[config.mk]
export PLATFORM = asap7
export DESIGN_NAME = countdown_led_renderer
export DESIGN_NICKNAME = d
export VERILOG_FILES = /design/src/rtl/countdown_led_renderer.sv
export SDC_FILE = /design/constraint.sdc
export NUM_CORES = 1
export LEC_CHECK = 0
export BUFFER_PORTS_ARGS = -buffer_cell BUFx2_ASAP7_75t_R
export CORE_ASPECT_RATIO = 0.7
export CORE_MARGIN = 0.75
export CORE_UTILIZATION = 44
export CORNER = BC
export DETAILED_ROUTE_END_ITERATION = 10
export HOLD_SLACK_MARGIN = 8.0
export PLACE_DENSITY = 0.83
export SETUP_SLACK_MARGIN = 15.0
export SLEW_MARGIN = 30
export SYNTH_ARGS = -nofsm -noshare
export SYNTH_HDL_FRONTEND = slang
export SYNTH_SLANG_ARGS = --single-unit
[constraint.sdc]
# times in ps, capacitances in fF
create_clock -name clk -period 210 [get_ports clk]
set_input_delay 63 -clock clk [delete_from_list [all_inputs] [get_ports clk]]
set_output_delay 63 -clock clk [all_outputs]
set_load 1 [all_outputs]
[src/rtl/countdown_led_renderer.sv]
// Countdown LED strip renderer.
// Streams one frame of NUM_LEDS GRB pixels over a valid/ready handshake per frame_start
// request. The colour pattern comes from the menu/countdown state captured when the frame
// starts. Optional flash window enabled by defining COUNTDOWN_FLASH_EN.
module countdown_led_renderer #(
  parameter int unsigned  NUM_LEDS        = 100,
  parameter int unsigned  LEDS_PER_STEP   = 4,
  parameter int unsigned  FLASH_CLK_COUNT = 5000000,
  localparam int unsigned IDX_W           = $clog2(NUM_LEDS)
) (
  input  logic             clk,
  input  logic             reset,
  input  logic             is_in_menu,
  input  logic [2:0]       countdown,
  input  logic             frame_start,
  input  logic             pixel_ready,
  output logic             pixel_valid,
  output logic [23:0]      pixel_data,
  output logic [IDX_W-1:0] pixel_index,
  output logic             busy,
  output logic             frame_done,
  output logic             flash_active
);

  // Lit-length product is widened so 7 * LEDS_PER_STEP never wraps below NUM_LEDS.
  localparam int unsigned      PW        = IDX_W + 4;
  localparam logic [IDX_W-1:0] LAST_IDX  = IDX_W'(NUM_LEDS - 1);
  localparam logic [PW-1:0]    STEP_LEDS = PW'(LEDS_PER_STEP);

  localparam logic [23:0] ColOff   = 24'h000000;
  localparam logic [23:0] ColDim   = 24'h101010;
  localparam logic [23:0] ColRed   = 24'h00FF00;
  localparam logic [23:0] ColYel   = 24'hFFFF00;
  localparam logic [23:0] ColGrn   = 24'hFF0000;
  localparam logic [23:0] ColFlash = 24'hFFFFFF;

  typedef enum logic [1:0] {StIdle, StStream, StDone} state_e;

  state_e           state_q, state_d;
  logic [IDX_W-1:0] index_q, index_d;
  logic             capture;
  logic             snap_menu_q;
  logic [2:0]       snap_cd_q;
  logic             snap_flash_q;
  logic             flash_now;
  logic [PW-1:0]    lit_len;
  logic             lit;
  logic [23:0]      step_col;

`ifdef COUNTDOWN_FLASH_EN
  localparam int unsigned CW = $clog2(FLASH_CLK_COUNT + 1);

  logic [2:0]    prev_cd_q;
  logic [CW-1:0] flash_cnt_q;

  // Any countdown change seen in the menu (re)opens the flash window.
  always_ff @(posedge clk) begin
    if (reset) begin
      prev_cd_q   <= 3'd0;
      flash_cnt_q <= '0;
    end else begin
      prev_cd_q <= countdown;
      if (is_in_menu && (countdown != prev_cd_q)) begin
        flash_cnt_q <= CW'(FLASH_CLK_COUNT);
      end else if (flash_cnt_q != '0) begin
        flash_cnt_q <= flash_cnt_q - 1'b1;
      end
    end
  end

  assign flash_now = (flash_cnt_q != '0);
`else
  assign flash_now = 1'b0;
`endif

  assign flash_active = flash_now;

  // Frame sequencing: idle -> stream NUM_LEDS pixels -> one-cycle done pulse.
  always_comb begin
    state_d = state_q;
    index_d = index_q;
    capture = 1'b0;
    unique case (state_q)
      StIdle: begin
        if (frame_start) begin
          state_d = StStream;
          index_d = '0;
          capture = 1'b1;
        end
      end
      StStream: begin
        if (pixel_ready) begin
          if (index_q == LAST_IDX) begin
            state_d = StDone;
          end else begin
            index_d = index_q + 1'b1;
          end
        end
      end
      StDone: begin
        state_d = StIdle;
        index_d = '0;
      end
      default: begin
        state_d = StIdle;
        index_d = '0;
      end
    endcase
  end

  // State, pixel index and the per-frame snapshot of the inputs.
  always_ff @(posedge clk) begin
    if (reset) begin
      state_q      <= StIdle;
      index_q      <= '0;
      snap_menu_q  <= 1'b0;
      snap_cd_q    <= 3'd0;
      snap_flash_q <= 1'b0;
    end else begin
      state_q <= state_d;
      index_q <= index_d;
      if (capture) begin
        snap_menu_q  <= is_in_menu;
        snap_cd_q    <= countdown;
        snap_flash_q <= flash_now;
      end
    end
  end

  // Pixel colour from the snapshot; data is forced to zero outside the stream.
  always_comb begin
    lit_len = PW'(snap_cd_q) * STEP_LEDS;
    lit     = ({4'b0000, index_q} < lit_len);
    if (snap_cd_q >= 3'd5) begin
      step_col = ColRed;
    end else if (snap_cd_q >= 3'd3) begin
      step_col = ColYel;
    end else begin
      step_col = ColGrn;
    end

    pixel_data = ColOff;
    if (state_q == StStream) begin
      if (snap_flash_q) begin
        pixel_data = ColFlash;
      end else if (!snap_menu_q) begin
        pixel_data = ColOff;
      end else if (snap_cd_q == 3'd0) begin
        pixel_data = ColDim;
      end else if (lit) begin
        pixel_data = step_col;
      end
    end
  end

  assign pixel_valid = (state_q == StStream);
  assign pixel_index = index_q;
  assign busy        = (state_q != StIdle);
  assign frame_done  = (state_q == StDone);

endmodule

[asap7_excerpts/config.mk]
# From asap7/config.mk (excerpt)
# A value set with ?= is a default, which the design's own settings replace.
export DONT_USE_CELLS          = *x1p*_ASAP7* *xp*_ASAP7*
export DONT_USE_CELLS          += SDF* ICG*
export IO_PLACER_H             ?= M4
export IO_PLACER_V             ?= M5
export PLACE_DENSITY ?= 0.60
export MIN_ROUTING_LAYER       ?= M2
export MIN_CLK_ROUTING_LAYER   ?= M4
export MAX_ROUTING_LAYER       ?= M7
[asap7_excerpts/tech.lef]
# From asap7/lef/asap7_tech_1x_201209.lef (excerpt)
LAYER M2
  TYPE ROUTING ;
  DIRECTION HORIZONTAL ;
  WIDTH 0.018 ;
  PITCH 0.045 0.036 ;
END M2
LAYER M3
  TYPE ROUTING ;
  DIRECTION VERTICAL ;
  PITCH 0.036 ;
  WIDTH 0.018 ;
END M3
LAYER M4
  TYPE ROUTING ;
  DIRECTION HORIZONTAL ;
  PITCH 0.048 ;
  WIDTH 0.024 ;
END M4
LAYER M5
  TYPE ROUTING ;
  DIRECTION VERTICAL ;
  PITCH 0.048 ;
  WIDTH 0.024 ;
END M5
LAYER M6
  TYPE ROUTING ;
  DIRECTION HORIZONTAL ;
  PITCH 0.064 ;
  WIDTH 0.032 ;
END M6
LAYER M7
  TYPE ROUTING ;
  DIRECTION VERTICAL ;
  PITCH 0.064 ;
  WIDTH 0.032 ;
  TYPE ROUTING ;
  DIRECTION VERTICAL ;
END M7
# From asap7/lef/asap7sc7p5t_28_R_1x_220121a.lef (excerpt)
SITE asap7sc7p5t
  CLASS CORE ;
  SIZE 0.054 BY 0.270 ;
END asap7sc7p5t
[asap7_excerpts/setRC.tcl]
# From asap7/setRC.tcl (excerpt)
# kohm/um and fF/um, for estimates until the routed wires are extracted.
set_layer_rc -layer M2 -resistance 4.62311E-02 -capacitance 1.84542E-01
set_layer_rc -layer M3 -resistance 3.63251E-02 -capacitance 1.53955E-01
set_layer_rc -layer M4 -resistance 2.03083E-02 -capacitance 1.89434E-01
set_layer_rc -layer M5 -resistance 1.93005E-02 -capacitance 1.71593E-01
set_layer_rc -layer M6 -resistance 1.18619E-02 -capacitance 1.76146E-01
set_layer_rc -layer M7 -resistance 1.25311E-02 -capacitance 1.47030E-01
set_wire_rc -signal -resistance 3.23151E-02 -capacitance 1.73323E-01
set_wire_rc -clock -resistance 5.13971E-02 -capacitance 1.44549E-01
[asap7_excerpts/cells.lib]
/* Parts of the Liberty data used for synthesis and timing (excerpt, values as in the source). It
   holds, for a selection of cell families, the type with the most total area after synthesis of run
   1. Some cells of the worst setup path after layout of run 1 are included. Delay tables are given
   for some arcs of that path. Of an arc's conditions, only those that set its delay on the path are
   kept. Units and nominal conditions, the same in each file, are given once. Other cells,
   attributes and tables are omitted. */
/* asap7/lib/NLDM/asap7sc7p5t_AO_RVT_FF_nldm_211120.lib.gz */
library (asap7sc7p5t_AO_RVT_FF_nldm_211120) {
  delay_model : table_lookup;
  capacitive_load_unit (1,ff);
  leakage_power_unit : "1pW";
  time_unit : "1ps";
  voltage_unit : "1V";
  nom_temperature : 0;
  nom_voltage : 0.77;
  operating_conditions (PVT_0P77V_0C) {
    process : 1;
    temperature : 0;
    voltage : 0.77;
  }
  lu_table_template (delay_template_7x7_x1) {
    variable_1 : input_net_transition;
    variable_2 : total_output_net_capacitance;
  }
  cell (AOI22x1_ASAP7_75t_R) {
    area : 0.1458;
    pin (Y) {
      direction : output;
      function : "(!A1 * !B1) + (!A1 * !B2) + (!A2 * !B1) + (!A2 * !B2)";
      timing () {
        related_pin : "A1";
        timing_sense : negative_unate;
        timing_type : combinational;
        when : "(A2 * !B1 * B2)";
        cell_fall (delay_template_7x7_x1) {
          index_1 ("5, 10, 20, 40, 80, 160, 320");
          index_2 ("0.72, 1.44, 2.88, 5.76, 11.52, 23.04, 46.08");
          values ( \
            "6.03963, 7.5836, 10.5997, 16.4748, 27.9827, 50.9002, 96.7001", \
            "6.84524, 8.53401, 11.5702, 17.4599, 28.994, 51.8969, 97.7229", \
            "8.01352, 9.9181, 13.3392, 19.4239, 31.0117, 53.9862, 99.7256", \
            "9.64191, 12.0172, 16.0072, 22.9095, 35.0466, 58.0583, 103.74", \
            "11.6481, 14.6652, 19.7349, 27.998, 41.8583, 65.9207, 111.607", \
            "13.6282, 17.5178, 24.0866, 34.8267, 51.8263, 79.6012, 127.904", \
            "14.3865, 19.5984, 28.4243, 42.6144, 64.7239, 98.9515, 155.467" \
          );
        }
      }
    }
    pin (A1) {
      direction : input;
      capacitance : 1.19891;
    }
    pin (A2) {
      direction : input;
      capacitance : 1.33496;
    }
    pin (B1) {
      direction : input;
      capacitance : 1.10319;
    }
    pin (B2) {
      direction : input;
      capacitance : 1.24856;
    }
  }
}
/* asap7/lib/NLDM/asap7sc7p5t_INVBUF_RVT_FF_nldm_220122.lib.gz */
library (asap7sc7p5t_INVBUF_RVT_FF_nldm_211120) {
  cell (BUFx2_ASAP7_75t_R) {
    area : 0.0729;
    leakage_power () {
      value : 86.9786;
    }
    pin (Y) {
      direction : output;
      function : "A";
    }
    pin (A) {
      direction : input;
      capacitance : 0.577042;
    }
  }
}
/* asap7/lib/NLDM/asap7sc7p5t_OA_RVT_FF_nldm_211120.lib.gz */
library (asap7sc7p5t_OA_RVT_FF_nldm_211120) {
  cell (OAI21x1_ASAP7_75t_R) {
    area : 0.11664;
    leakage_power () {
      value : 91.5746;
    }
    pin (Y) {
      direction : output;
      function : "(!A1 * !A2) + (!B)";
    }
    pin (A1) {
      direction : input;
      capacitance : 1.23921;
    }
    pin (A2) {
      direction : input;
      capacitance : 1.07892;
    }
    pin (B) {
      direction : input;
      capacitance : 1.37889;
    }
  }
}
/* asap7/lib/NLDM/asap7sc7p5t_SIMPLE_RVT_FF_nldm_211120.lib.gz */
library (asap7sc7p5t_SIMPLE_RVT_FF_nldm_250407) {
  lu_table_template (delay_template_7x7) {
    variable_1 : input_net_transition;
    variable_2 : total_output_net_capacitance;
  }
  cell (OR5x2_ASAP7_75t_R) {
    area : 0.13122;
    pin (Y) {
      direction : output;
      function : "(A) + (B) + (C) + (D) + (E)";
      timing () {
        related_pin : "A";
        timing_sense : positive_unate;
        timing_type : combinational;
        cell_fall (delay_template_7x7) {
          index_1 ("5, 10, 20, 40, 80, 160, 320");
          index_2 ("1.44, 2.88, 5.76, 11.52, 23.04, 46.08, 92.16");
          values ( \
            "32.1423, 35.7266, 41.4557, 50.6973, 66.2752, 94.35, 148.337", \
            "33.175, 36.7561, 42.4899, 51.7316, 67.3043, 95.4056, 149.371", \
            "35.6004, 39.184, 44.9152, 54.1535, 69.7339, 97.8546, 151.823", \
            "41.0325, 44.5861, 50.3027, 59.5593, 75.1303, 103.211, 157.213", \
            "50.0914, 53.6449, 59.4213, 68.8228, 84.5156, 112.655, 166.655", \
            "63.609, 67.2535, 73.0378, 82.3699, 98.1576, 126.632, 180.904", \
            "83.6779, 87.6198, 93.7601, 103.467, 119.256, 147.565, 201.838" \
          );
        }
      }
    }
    pin (A) {
      direction : input;
      capacitance : 0.567263;
    }
    pin (B) {
      direction : input;
      capacitance : 0.522543;
    }
    pin (C) {
      direction : input;
      capacitance : 0.520554;
    }
    pin (D) {
      direction : input;
      capacitance : 0.52043;
    }
    pin (E) {
      direction : input;
      capacitance : 0.562403;
    }
  }
}
/* asap7/lib/NLDM/asap7sc7p5t_SEQ_RVT_FF_nldm_220123.lib */
library (asap7sc7p5t_SEQ_RVT_FF_nldm_220123) {
  lu_table_template (delay_template_7x7) {
    variable_1 : input_net_transition;
    variable_2 : total_output_net_capacitance;
  }
  cell (DFFHQNx1_ASAP7_75t_R) {
    area : 0.2916;
    leakage_power () {
      value : 150.698;
    }
    pin (QN) {
      direction : output;
      function : "IQN";
    }
    pin (CLK) {
      direction : input;
      capacitance : 0.52201;
    }
    pin (D) {
      direction : input;
      capacitance : 0.62135;
    }
    ff (IQN,IQNN) {
      clocked_on : "CLK";
      next_state : "!D";
    }
  }
  cell (DFFHQNx2_ASAP7_75t_R) {
    area : 0.30618;
    pin (QN) {
      direction : output;
      function : "IQN";
      timing () {
        related_pin : "CLK";
        timing_sense : non_unate;
        timing_type : rising_edge;
        cell_rise (delay_template_7x7) {
          index_1 ("5, 10, 20, 40, 80, 160, 320");
          index_2 ("1.44, 2.88, 5.76, 11.52, 23.04, 46.08, 92.16");
          values ( \
            "39.372, 43.2268, 49.3688, 59.2733, 76.0052, 106.951, 167.63", \
            "40.9389, 44.7913, 50.9558, 60.8703, 77.5924, 108.555, 169.221", \
            "43.5267, 47.3786, 53.5183, 63.422, 80.1542, 111.113, 171.782", \
            "47.2823, 51.1412, 57.2802, 67.1841, 83.9162, 114.87, 175.538", \
            "52.1248, 55.9769, 62.1195, 72.0223, 88.7403, 119.711, 180.383", \
            "58.4588, 62.3299, 68.4572, 78.3637, 95.096, 126.066, 186.81", \
            "66.1063, 69.956, 76.0898, 85.9963, 102.737, 133.757, 194.393" \
          );
        }
      }
    }
    pin (CLK) {
      direction : input;
      capacitance : 0.521959;
    }
    pin (D) {
      direction : input;
      capacitance : 0.621553;
    }
    ff (IQN,IQNN) {
      clocked_on : "CLK";
      next_state : "!D";
    }
  }
}
# The excerpt's cells in the synthesized netlist of run 1
[synth_cells_by_type]
columns = ["cell", "n", "total_area_um2"]
rows = [
  ["DFFHQNx1", 13, 3.791],
  ["BUFx2", 20, 1.458],
  ["OAI21x1", 7, 0.816],
  ["AOI22x1", 2, 0.292],
  ["OR5x2", 1, 0.131],
  ["other types (25)", 71, 6.488],
  ["total", 114, 12.976],
]

# Cell delays on the worst setup path of the routed design of run 1
# With extracted wires. A load is pins plus wire; the timer also models wire resistance, so a delay can differ from the table's value at that load.
[layout_path_start]
path_type = "flip-flop to output port"
launch_clock_arrival_ps = 30.6
[layout_path_arcs]
columns = ["cell", "pins", "edges", "input_wire_delay_ps", "input_slew_ps", "load_fF", "cell_delay_ps", "out_arrival_ps"]
rows = [
  ["DFFHQNx2", "CLK to QN", "rise to rise", 0.0, 18.2, 6.44, 53.9, 84.5],
  ["BUFx4f", "A to Y", "rise to rise", 0.3, 31.7, 6.38, 21.0, 105.9],
  ["AOI22x1", "A1 to Y", "rise to fall", 0.8, 13.9, 0.66, 7.2, 113.8],
  ["OR5x2", "A to Y", "fall to fall", 0.0, 13.1, 6.76, 44.7, 158.5],
  ["NOR2x2", "B to Y", "fall to rise", 0.4, 29.0, 4.90, 16.9, 175.8],
  ["BUFx2", "A to Y", "rise to rise", 0.5, 23.4, 1.14, 17.2, 193.5],
]
[layout_path_end]
arrival_ps = 193.6
required_time_ps = 147.0
slack_ps = -46.6

==> impl_metrics.env, run 1 <==
export IMPL_r2r_end="pixel_index[3]$_SDFFE_PP0P_"
export IMPL_yosys_area_share_simple_pct=24.83
export IMPL_wl_um=274
export IMPL_async_flop_share_pct=0
export IMPL_synth_compound_area_share_pct=22.02
export IMPL_fillers=159
export IMPL_ant_nets=0
export IMPL_ff2ff_path_depth=6
export IMPL_clock_path_buffers=2
export IMPL_synth_seq_cells=13
export IMPL_fin_crit_ps=256.6
export IMPL_cts_buffers=3
export IMPL_r2r_start="state_q[0]$_SDFFE_PP0P_"
export IMPL_final_cell_mix="30 x BUFx2, 24 x BUFx3, 12 x INVx1, 12 x DFFHQNx1, 8 x TIELOx1"
export IMPL_synth_comb_area_leader="simple AND/OR/NAND/NOR gates"
export IMPL_yosysTopAreaCellShare_pct=29.21
export IMPL_fin_ws_ps=-46.63
export IMPL_syn_avg_cell_area_um2=0.1138
export IMPL_grt_max_degree=9
export IMPL_drive_gt1_share_pct=55.70
export IMPL_wire_per_inst_um=1.442
export IMPL_crit_path_end_kind="primary output"
export IMPL_leakage_nw=12.36
export IMPL_cts_sinks=13
export IMPL_mostFrequentLayoutCell="BUFx2"
export IMPL_syn2layout_area_growth_pct=36.97
export IMPL_port_buffers=34
export IMPL_synth_seq_area_share_pct=29.21
export IMPL_synth_cells=114
export IMPL_num_vias=1055
export IMPL_finalHoldViolCount=0
export IMPL_cts_tree="done"
export IMPL_dieArea_um2=48.28
export IMPL_synth_largest_area_cell="DFFHQNx1"
export IMPL_ys_top_cells_by_area="DFFHQNx1 29%, BUFx2 11%, OAI21x1 6.3%"
export IMPL_whs_ps=40.05
export IMPL_min_path_cells=1
export IMPL_route_detailed_drc=0
export IMPL_crit_arrival_ps=194
export IMPL_seq_area_um2=3.805
export IMPL_worst_path_max_fanout=7
export IMPL_rrSetupSlack_ps=39
export IMPL_synth_xor_area_share_pct=3.933
export IMPL_netlist_area_um2=12.98
export IMPL_synth_distinct_cells=30
export IMPL_synth_fa_ha_area_share_pct=0
export IMPL_fin_skew_ps=2.342
export IMPL_core_um2=27.99
export IMPL_initial_core_util_pct=46.35
export IMPL_fin_util_pct=63.49
export IMPL_violations="negative setup slack"
export IMPL_peakVddDrop_v=0.003145
export IMPL_grt_ovfl_total=0
export IMPL_tightest_slew_ps=38.22
export IMPL_fp_dieH_um=6.043
export IMPL_dp_cells=182
export IMPL_worst_setup_path_type="reg2out"
export IMPL_multi_input_area_um2=6.765
export IMPL_holdCritStartpoint="pixel_index[5]$_SDFFE_PP0P_"
export IMPL_setup_viol=17
export IMPL_final_setup_tns_ps=-745.6
export IMPL_die_w_um=7.990
export IMPL_rows=16
export IMPL_clk_latency_ps=31
export IMPL_viasPerCell=5.553
export IMPL_place_gp_congestion=0.5092
export IMPL_p_total_mw=0.2433
export IMPL_cts_htree_levels=1
export IMPL_crit_required_ps=147
export IMPL_num_io_pins=43
export IMPL_yosys_warnings=1
export IMPL_finalCritPeriodShare_pct=122.2
export IMPL_synthFlopType="DFFHQNx1"
export IMPL_diodes=0
export IMPL_hold_class="reg2reg"
export IMPL_grt_setup_unrepaired="yes"
export IMPL_status="finished, violations left"
export IMPL_max_slew_margin_rel_pct=88.06
export IMPL_cap_violations=0
export IMPL_fmax_mhz=3897
export IMPL_clk_pin_slew_ps=18
export IMPL_dr_first_iter_drc_count=11
export IMPL_maxSlewViolCount=0
export IMPL_clockRootBuffer="BUFx2"
export IMPL_cellPowerDensity_nw_per_um2=13690
export IMPL_stdcell_count=190
export IMPL_hold_end="pixel_index[5]$_SDFFE_PP0P_"
export IMPL_start_kind="flop"
export IMPL_grt_pass1_wl_um=451
export IMPL_grt_pass1_vias=1078
export IMPL_nets=167
export IMPL_dr_pass1_iters=3
export IMPL_global_route_usage_total_pct=7.433
export IMPL_place_hpwl_um=229.7
==> cell usage after synthesis (2+ instances only) <==
cell type / number
OA21x2: 3
NOR2x1: 3
AOI22x1: 2
OAI21x1: 7
OR3x1: 4
OA211x2: 5
OR2x2: 3
INVx1: 14
INVx2: 2
XNOR2x1: 2
OR4x1: 4
AO21x1: 3
AND2x2: 5
DFFHQNx1: 13
BUFx2: 20
AND3x1: 4
AOI21x1: 2
NAND2x1: 6
==> state kept, by name, summed over array words and instances (netlist names) <==
signal       count
pixel_index      7
state_q          2
snap_menu_q      1
snap_cd_q        3
==> critical path, stage by stage (launching register included) <==
cell and delay (ps):
DFFHQNx2 54, BUFx4f 21, AOI22x1 7, OR5x2 45
NOR2x2 17, BUFx2 17
==> per-stage QoR <==
| stage | setup WS, ps | instance area (um2) |
|---|---|---|
| floorplan | -14.47 | 13.40 |
| global placement | -12.28 | 16.61 |
| detailed placement | -14.99 | 16.61 |
| CTS | -46.37 | 17.35 |
| global route | -52.44 | 17.77 |
| finish | -46.63 | 17.77 |
==> how the worst max path moves through the flow <==
| stage | cells after the start | endpoint | slack [ps] | startpoint |
|---|---|---|---|---|
| floorplan | 5 | pixel_data[10] | -14 | state_q[0]$_SDFFE_PP0P_ |
| global placement | 5 | pixel_data[19] | -12 | pixel_index[4]$_SDFFE_PP0P_ |
| detailed placement | 5 | pixel_data[9] | -15 | pixel_index[4]$_SDFFE_PP0P_ |
| CTS | 5 | pixel_data[9] | -46 | pixel_index[4]$_SDFFE_PP0P_ |
| global route | 6 | pixel_data[21] | -52 | pixel_index[4]$_SDFFE_PP0P_ |
| finish | 5 | pixel_data[21] | -47 | pixel_index[4]$_SDFFE_PP0P_ |
==> logic make-up after synthesis <==
kind of cell | after synthesis
XOR/XNOR | 3
other | 1
AND/OR/NAND/NOR | 34
flip-flops | 13
AO/OA/AOI/OAI | 24
buffers and inverters | 39
==> power breakdown <==
group	total (mW)	internal (mW)	switching [mW]
Sequential	0.101	0.0974	0.00337
Clock	0.0842	0.0512	0.0330
Combinational	0.0584	0.0307	0.0277
Total	0.243	0.179	0.0640
==> area by class of cell <==
| class | instances | area share, % |
|---|---|---|
| Multi-Input combinational cell | 61 | 38.06 |
| Timing Repair Buffer | 54 | 25.18 |
| Sequential cell | 13 | 21.41 |
| Inverter | 18 | 5.578 |
| Tap cell | 32 | 5.250 |
| Clock buffer | 4 | 2.543 |
| Tie cell | 8 | 1.969 |
==> timing repair <==
action	CTS	global route
resized for setup	8	8
hold buffers	0	0
pin swaps	2	2
setup buffers	1	3
setup endpoints to repair	18	20
==> per-layer routing <==
layer	part of all wire [%]	track usage [%]	wire, um
M7	0	0	0
M6	0	0	0
M5	3.6	2.510	10
M4	8.4	3.682	23
M3	46	15.06	127
M2	41	14.97	112
Power figures use the tool's default switching activity.
==> run 2: changes to the inputs <==
--- a/config.mk
+++ b/config.mk
@@ -5,14 +5,17 @@
 export SDC_FILE = /design/constraint.sdc
 export NUM_CORES = 1
 export LEC_CHECK = 0
+export ABC_AREA = 1
 export BUFFER_PORTS_ARGS = -buffer_cell BUFx2_ASAP7_75t_R
 export CORE_ASPECT_RATIO = 0.7
 export CORE_MARGIN = 0.75
-export CORE_UTILIZATION = 44
+export CORE_UTILIZATION = 45
 export CORNER = BC
 export DETAILED_ROUTE_END_ITERATION = 10
 export HOLD_SLACK_MARGIN = 8.0
+export MAX_ROUTING_LAYER = M5
 export PLACE_DENSITY = 0.83
+export REMOVE_ABC_BUFFERS = 1
 export SETUP_SLACK_MARGIN = 15.0
 export SLEW_MARGIN = 30
 export SYNTH_ARGS = -nofsm -noshare
==> run 2 against run 1 <==
Compared with the run above:
- the run still ends with negative setup slack unresolved
- maximum frequency rose by 5.9%
- wire length fell by 1.1%
- sequential cell count did not move
- via count rose by 5.0%
- combinational power rose by 32%
- register-to-register slack got worse by 19 ps
- worst hold slack got worse by 0.26 ps
- synthesized cell count rose by 12%
- cell count rose by 6.8%
- global-route usage rose by 1.7 points
- first-iteration DRC count fell by 82%
- highest routed layer unchanged
==> impl_metrics.env, run 2 <==
export IMPL_crit_arrival_ps=179
export IMPL_clock_path_buffers=2
export IMPL_cts_sinks=13
export IMPL_yosysTopAreaCellShare_pct=26.45
export IMPL_wl_um=271
export IMPL_crit_path_end_kind="primary output"
export IMPL_maxSlewViolCount=0
export IMPL_finalHoldViolCount=0
export IMPL_grt_setup_unrepaired="yes"
export IMPL_rrSetupSlack_ps=20
export IMPL_cellPowerDensity_nw_per_um2=12490
export IMPL_crit_path_top_delay_cell="DFFHQNx1"
export IMPL_core_um2=30.73
export IMPL_ff2ff_path_depth=8
export IMPL_pwr_share_seq_pct=43.2
export IMPL_synth_largest_area_cell="DFFHQNx1"
export IMPL_p_comb_share_pct=32.7
export IMPL_synthTopCellsByCount="20 x BUFx2, 19 x INVx1, 13 x DFFHQNx1, 11 x NOR2x1, 11 x OA21x2"
export IMPL_dieArea_um2=51.30
export IMPL_fmax_mhz=4125
export IMPL_crit_cells=7
export IMPL_die_w_um=8.245
export IMPL_dr_pass1_iters=2
export IMPL_hold_class="in2reg"
export IMPL_synthFlopType="DFFHQNx1"
export IMPL_mostFrequentLayoutCell="BUFx2"
export IMPL_status="finished, violations left"
export IMPL_stdcell_count=203
export IMPL_cp_common_cell="NOR2x1"
export IMPL_wire_per_inst_um=1.335
export IMPL_port_buffers=34
export IMPL_fin_crit_ps=242.4
export IMPL_route_detailed_drc=0
export IMPL_clkPwrFrac_pct=24.1
export IMPL_finalCritPeriodShare_pct=115.4
export IMPL_start_kind="flop"
export IMPL_place_hpwl_um=225.2
export IMPL_cap_violations=0
export IMPL_dr_first_iter_drc_count=2
export IMPL_power_switching_mw=0.07400
export IMPL_viasPerCell=5.458
export IMPL_endpoint="pixel_data[16]"
export IMPL_fin_skew_ps=1.994
export IMPL_synth_seq_cells=13
export IMPL_path_buf_inv=2
export IMPL_synth_most_common_cell="BUFx2"
export IMPL_diodes=0
export IMPL_largest_reg_flops=7
export IMPL_drive_gt1_share_pct=52.66
export IMPL_startpoint="snap_cd_q[2]$_SDFFE_PP0P_"
export IMPL_num_vias=1108
export IMPL_grt_use_m2_pct=14.71
export IMPL_async_flop_share_pct=0
export IMPL_clk_latency_ps=31
export IMPL_final_cell_mix="30 x BUFx2, 22 x BUFx3, 17 x INVx1, 13 x DFFHQNx1, 11 x OA21x2"
export IMPL_yosys_warnings=1
export IMPL_worst_path_max_fanout=7
export IMPL_grt_pass1_wl_um=447
export IMPL_synth_cells=128
export IMPL_clk_pin_slew_ps=18
export IMPL_cpLargestDelayFamily="simple AND/OR/NAND/NOR gates"
export IMPL_intPower_mw=0.1618
export IMPL_fp_dieH_um=6.222
export IMPL_max_slew_margin_rel_pct=82.68
export IMPL_fin_ws_ps=-32.41
export IMPL_dp_cells=192
export IMPL_busiest_layer="M2"
export IMPL_r2r_end="pixel_index[2]$_SDFFE_PP0P_"
export IMPL_nets=178
export IMPL_pre_cts_slack_ps=-2.132
export IMPL_cts_tree="done"
export IMPL_num_io_pins=43
export IMPL_synth_distinct_cells=28
export IMPL_place_gp_congestion=0.5282
export IMPL_netlist_area_um2=14.33
export IMPL_initial_core_util_pct=46.63
export IMPL_multi_input_area_um2=7.902
export IMPL_fillers=154
export IMPL_global_route_usage_total_pct=9.130
export IMPL_syn_avg_cell_area_um2=0.1120
export IMPL_ant_nets=0
export IMPL_use_m3_pct=14.12
export IMPL_cts_hold_buf=0
export IMPL_grt_max_degree=9
export IMPL_tightest_slew_ps=55.43
export IMPL_crit_required_ps=147
export IMPL_crit_path_cell_trace="INVx2, NOR2x1, NOR2x1, AND3x1, OAI21x1, NOR2x1, BUFx2"
export IMPL_worst_setup_path_type="reg2out"
export IMPL_critPathMaxStageDelay_ps=42
export IMPL_switching_share_pct=31.39
export IMPL_setup_viol=17
export IMPL_cts_buffers=3
export IMPL_seq_area_um2=3.791
export IMPL_ys_top_cells_by_area="DFFHQNx1 26%, BUFx2 10%, OA21x2 7.8%"
export IMPL_leakage_nw=12.97
export IMPL_grtUsagem4_pct=3.731
export IMPL_synth_seq_area_share_pct=26.45
export IMPL_grt_pass1_vias=1096
export IMPL_violations="negative setup slack"
export IMPL_syn2layout_area_growth_pct=31.74
export IMPL_rows=17
export IMPL_peakVddDrop_v=0.003537
export IMPL_grt_ovfl_total=0
export IMPL_r2r_start="state_q[1]$_SDFFE_PP0P_"
export IMPL_cts_htree_levels=1
export IMPL_clockRootBuffer="BUFx2"
## run 2: cell count changes in the layout (fill, tap and decap cells not counted), moves of 4 or more
cell	delta
NOR2x1	+9
OA21x2	+8
AOI21x1	+5
INVx1	+5
OA211x2	-4
OR3x1	-4
## run 2: logic make-up (layout without fill, tap and decap cells)
logic type	count (synthesis)	in the layout	share of synthesized area, %
buffers and inverters	45	79	19.84
and+or+nand+nor	36	36	28.08
DFF	13	13	26.45
other	1	8	0.3052
AOI/OAI and AO/OA	33	33	25.33
## run 2: worst min-delay path by stage
stage                           startpoint                           to  cells after the start
2_1_floorplan  pixel_index[5]$_SDFFE_PP0P_  pixel_index[5]$_SDFFE_PP0P_                      3
3_3_place_gp   pixel_index[1]$_SDFFE_PP0P_  pixel_index[1]$_SDFFE_PP0P_                      3
3_5_place_dp   pixel_index[1]$_SDFFE_PP0P_  pixel_index[1]$_SDFFE_PP0P_                      3
4_1_cts                              reset  pixel_index[0]$_SDFFE_PP0P_                      2
5_1_grt                              reset  pixel_index[0]$_SDFFE_PP0P_                      2
6_report                             reset  pixel_index[0]$_SDFFE_PP0P_                      2
## run 2: per-layer routing
layer | up-vias | routed length (um)
M1 | 457 | -
M2 | 575 | 106
M3 | 61 | 125
M4 | 15 | 31
M5 | 0 | 7
M6 | 0 | 0
M7 | - | 0
## run 2: area by class of cell
class	count	area share, %
Inverter	23	6.100
Multi-Input combinational cell	69	41.85
Clock buffer	4	1.544
Tap cell	34	5.251
Tie cell	8	1.853
Timing Repair Buffer	52	23.32
Sequential cell	13	20.08
## run 2: power groups by stage
stage          Clock [mW]  Sequential (mW)  Combinational (mW)
2_1_floorplan           0            0.105              0.0464
3_3_place_gp            0            0.105              0.0638
3_5_place_dp            0            0.105              0.0646
4_1_cts            0.0571            0.102              0.0701
5_1_grt            0.0600            0.102              0.0808
6_report           0.0568            0.102              0.0771
## run 2: stage by stage
step	util (%)	setup TNS (ps)	area, um2	power (mW)	hold WS [ps]
final	61.43	-531.9	18.88	0.2358	39.79
after global routing	61.43	-676.3	18.88	0.2428	39.82
after CTS	59.58	-535.3	18.31	0.2291	39.77
after detailed placement	56.45	-24.78	17.35	0.1697	53.20
after global placement	56.45	0	17.35	0.1689	52.93
after floorplan	-	-47.99	12.92	0.1517	52.42
## run 2: repair_timing
action,CTS,global route
resized for setup,10,9
setup buffers,5,2
pin swaps,4,1
endpoints found under the setup margin,18,21
## run 2: worst register-to-register path, delay by kind of cell, from the launching register on
family / cells / stage delay, ps
AND/OR/NAND/NOR: 3 / 38
flip-flops: 1 / 45
buffers and inverters: 3 / 60
AO/OA/AOI/OAI: 2 / 39
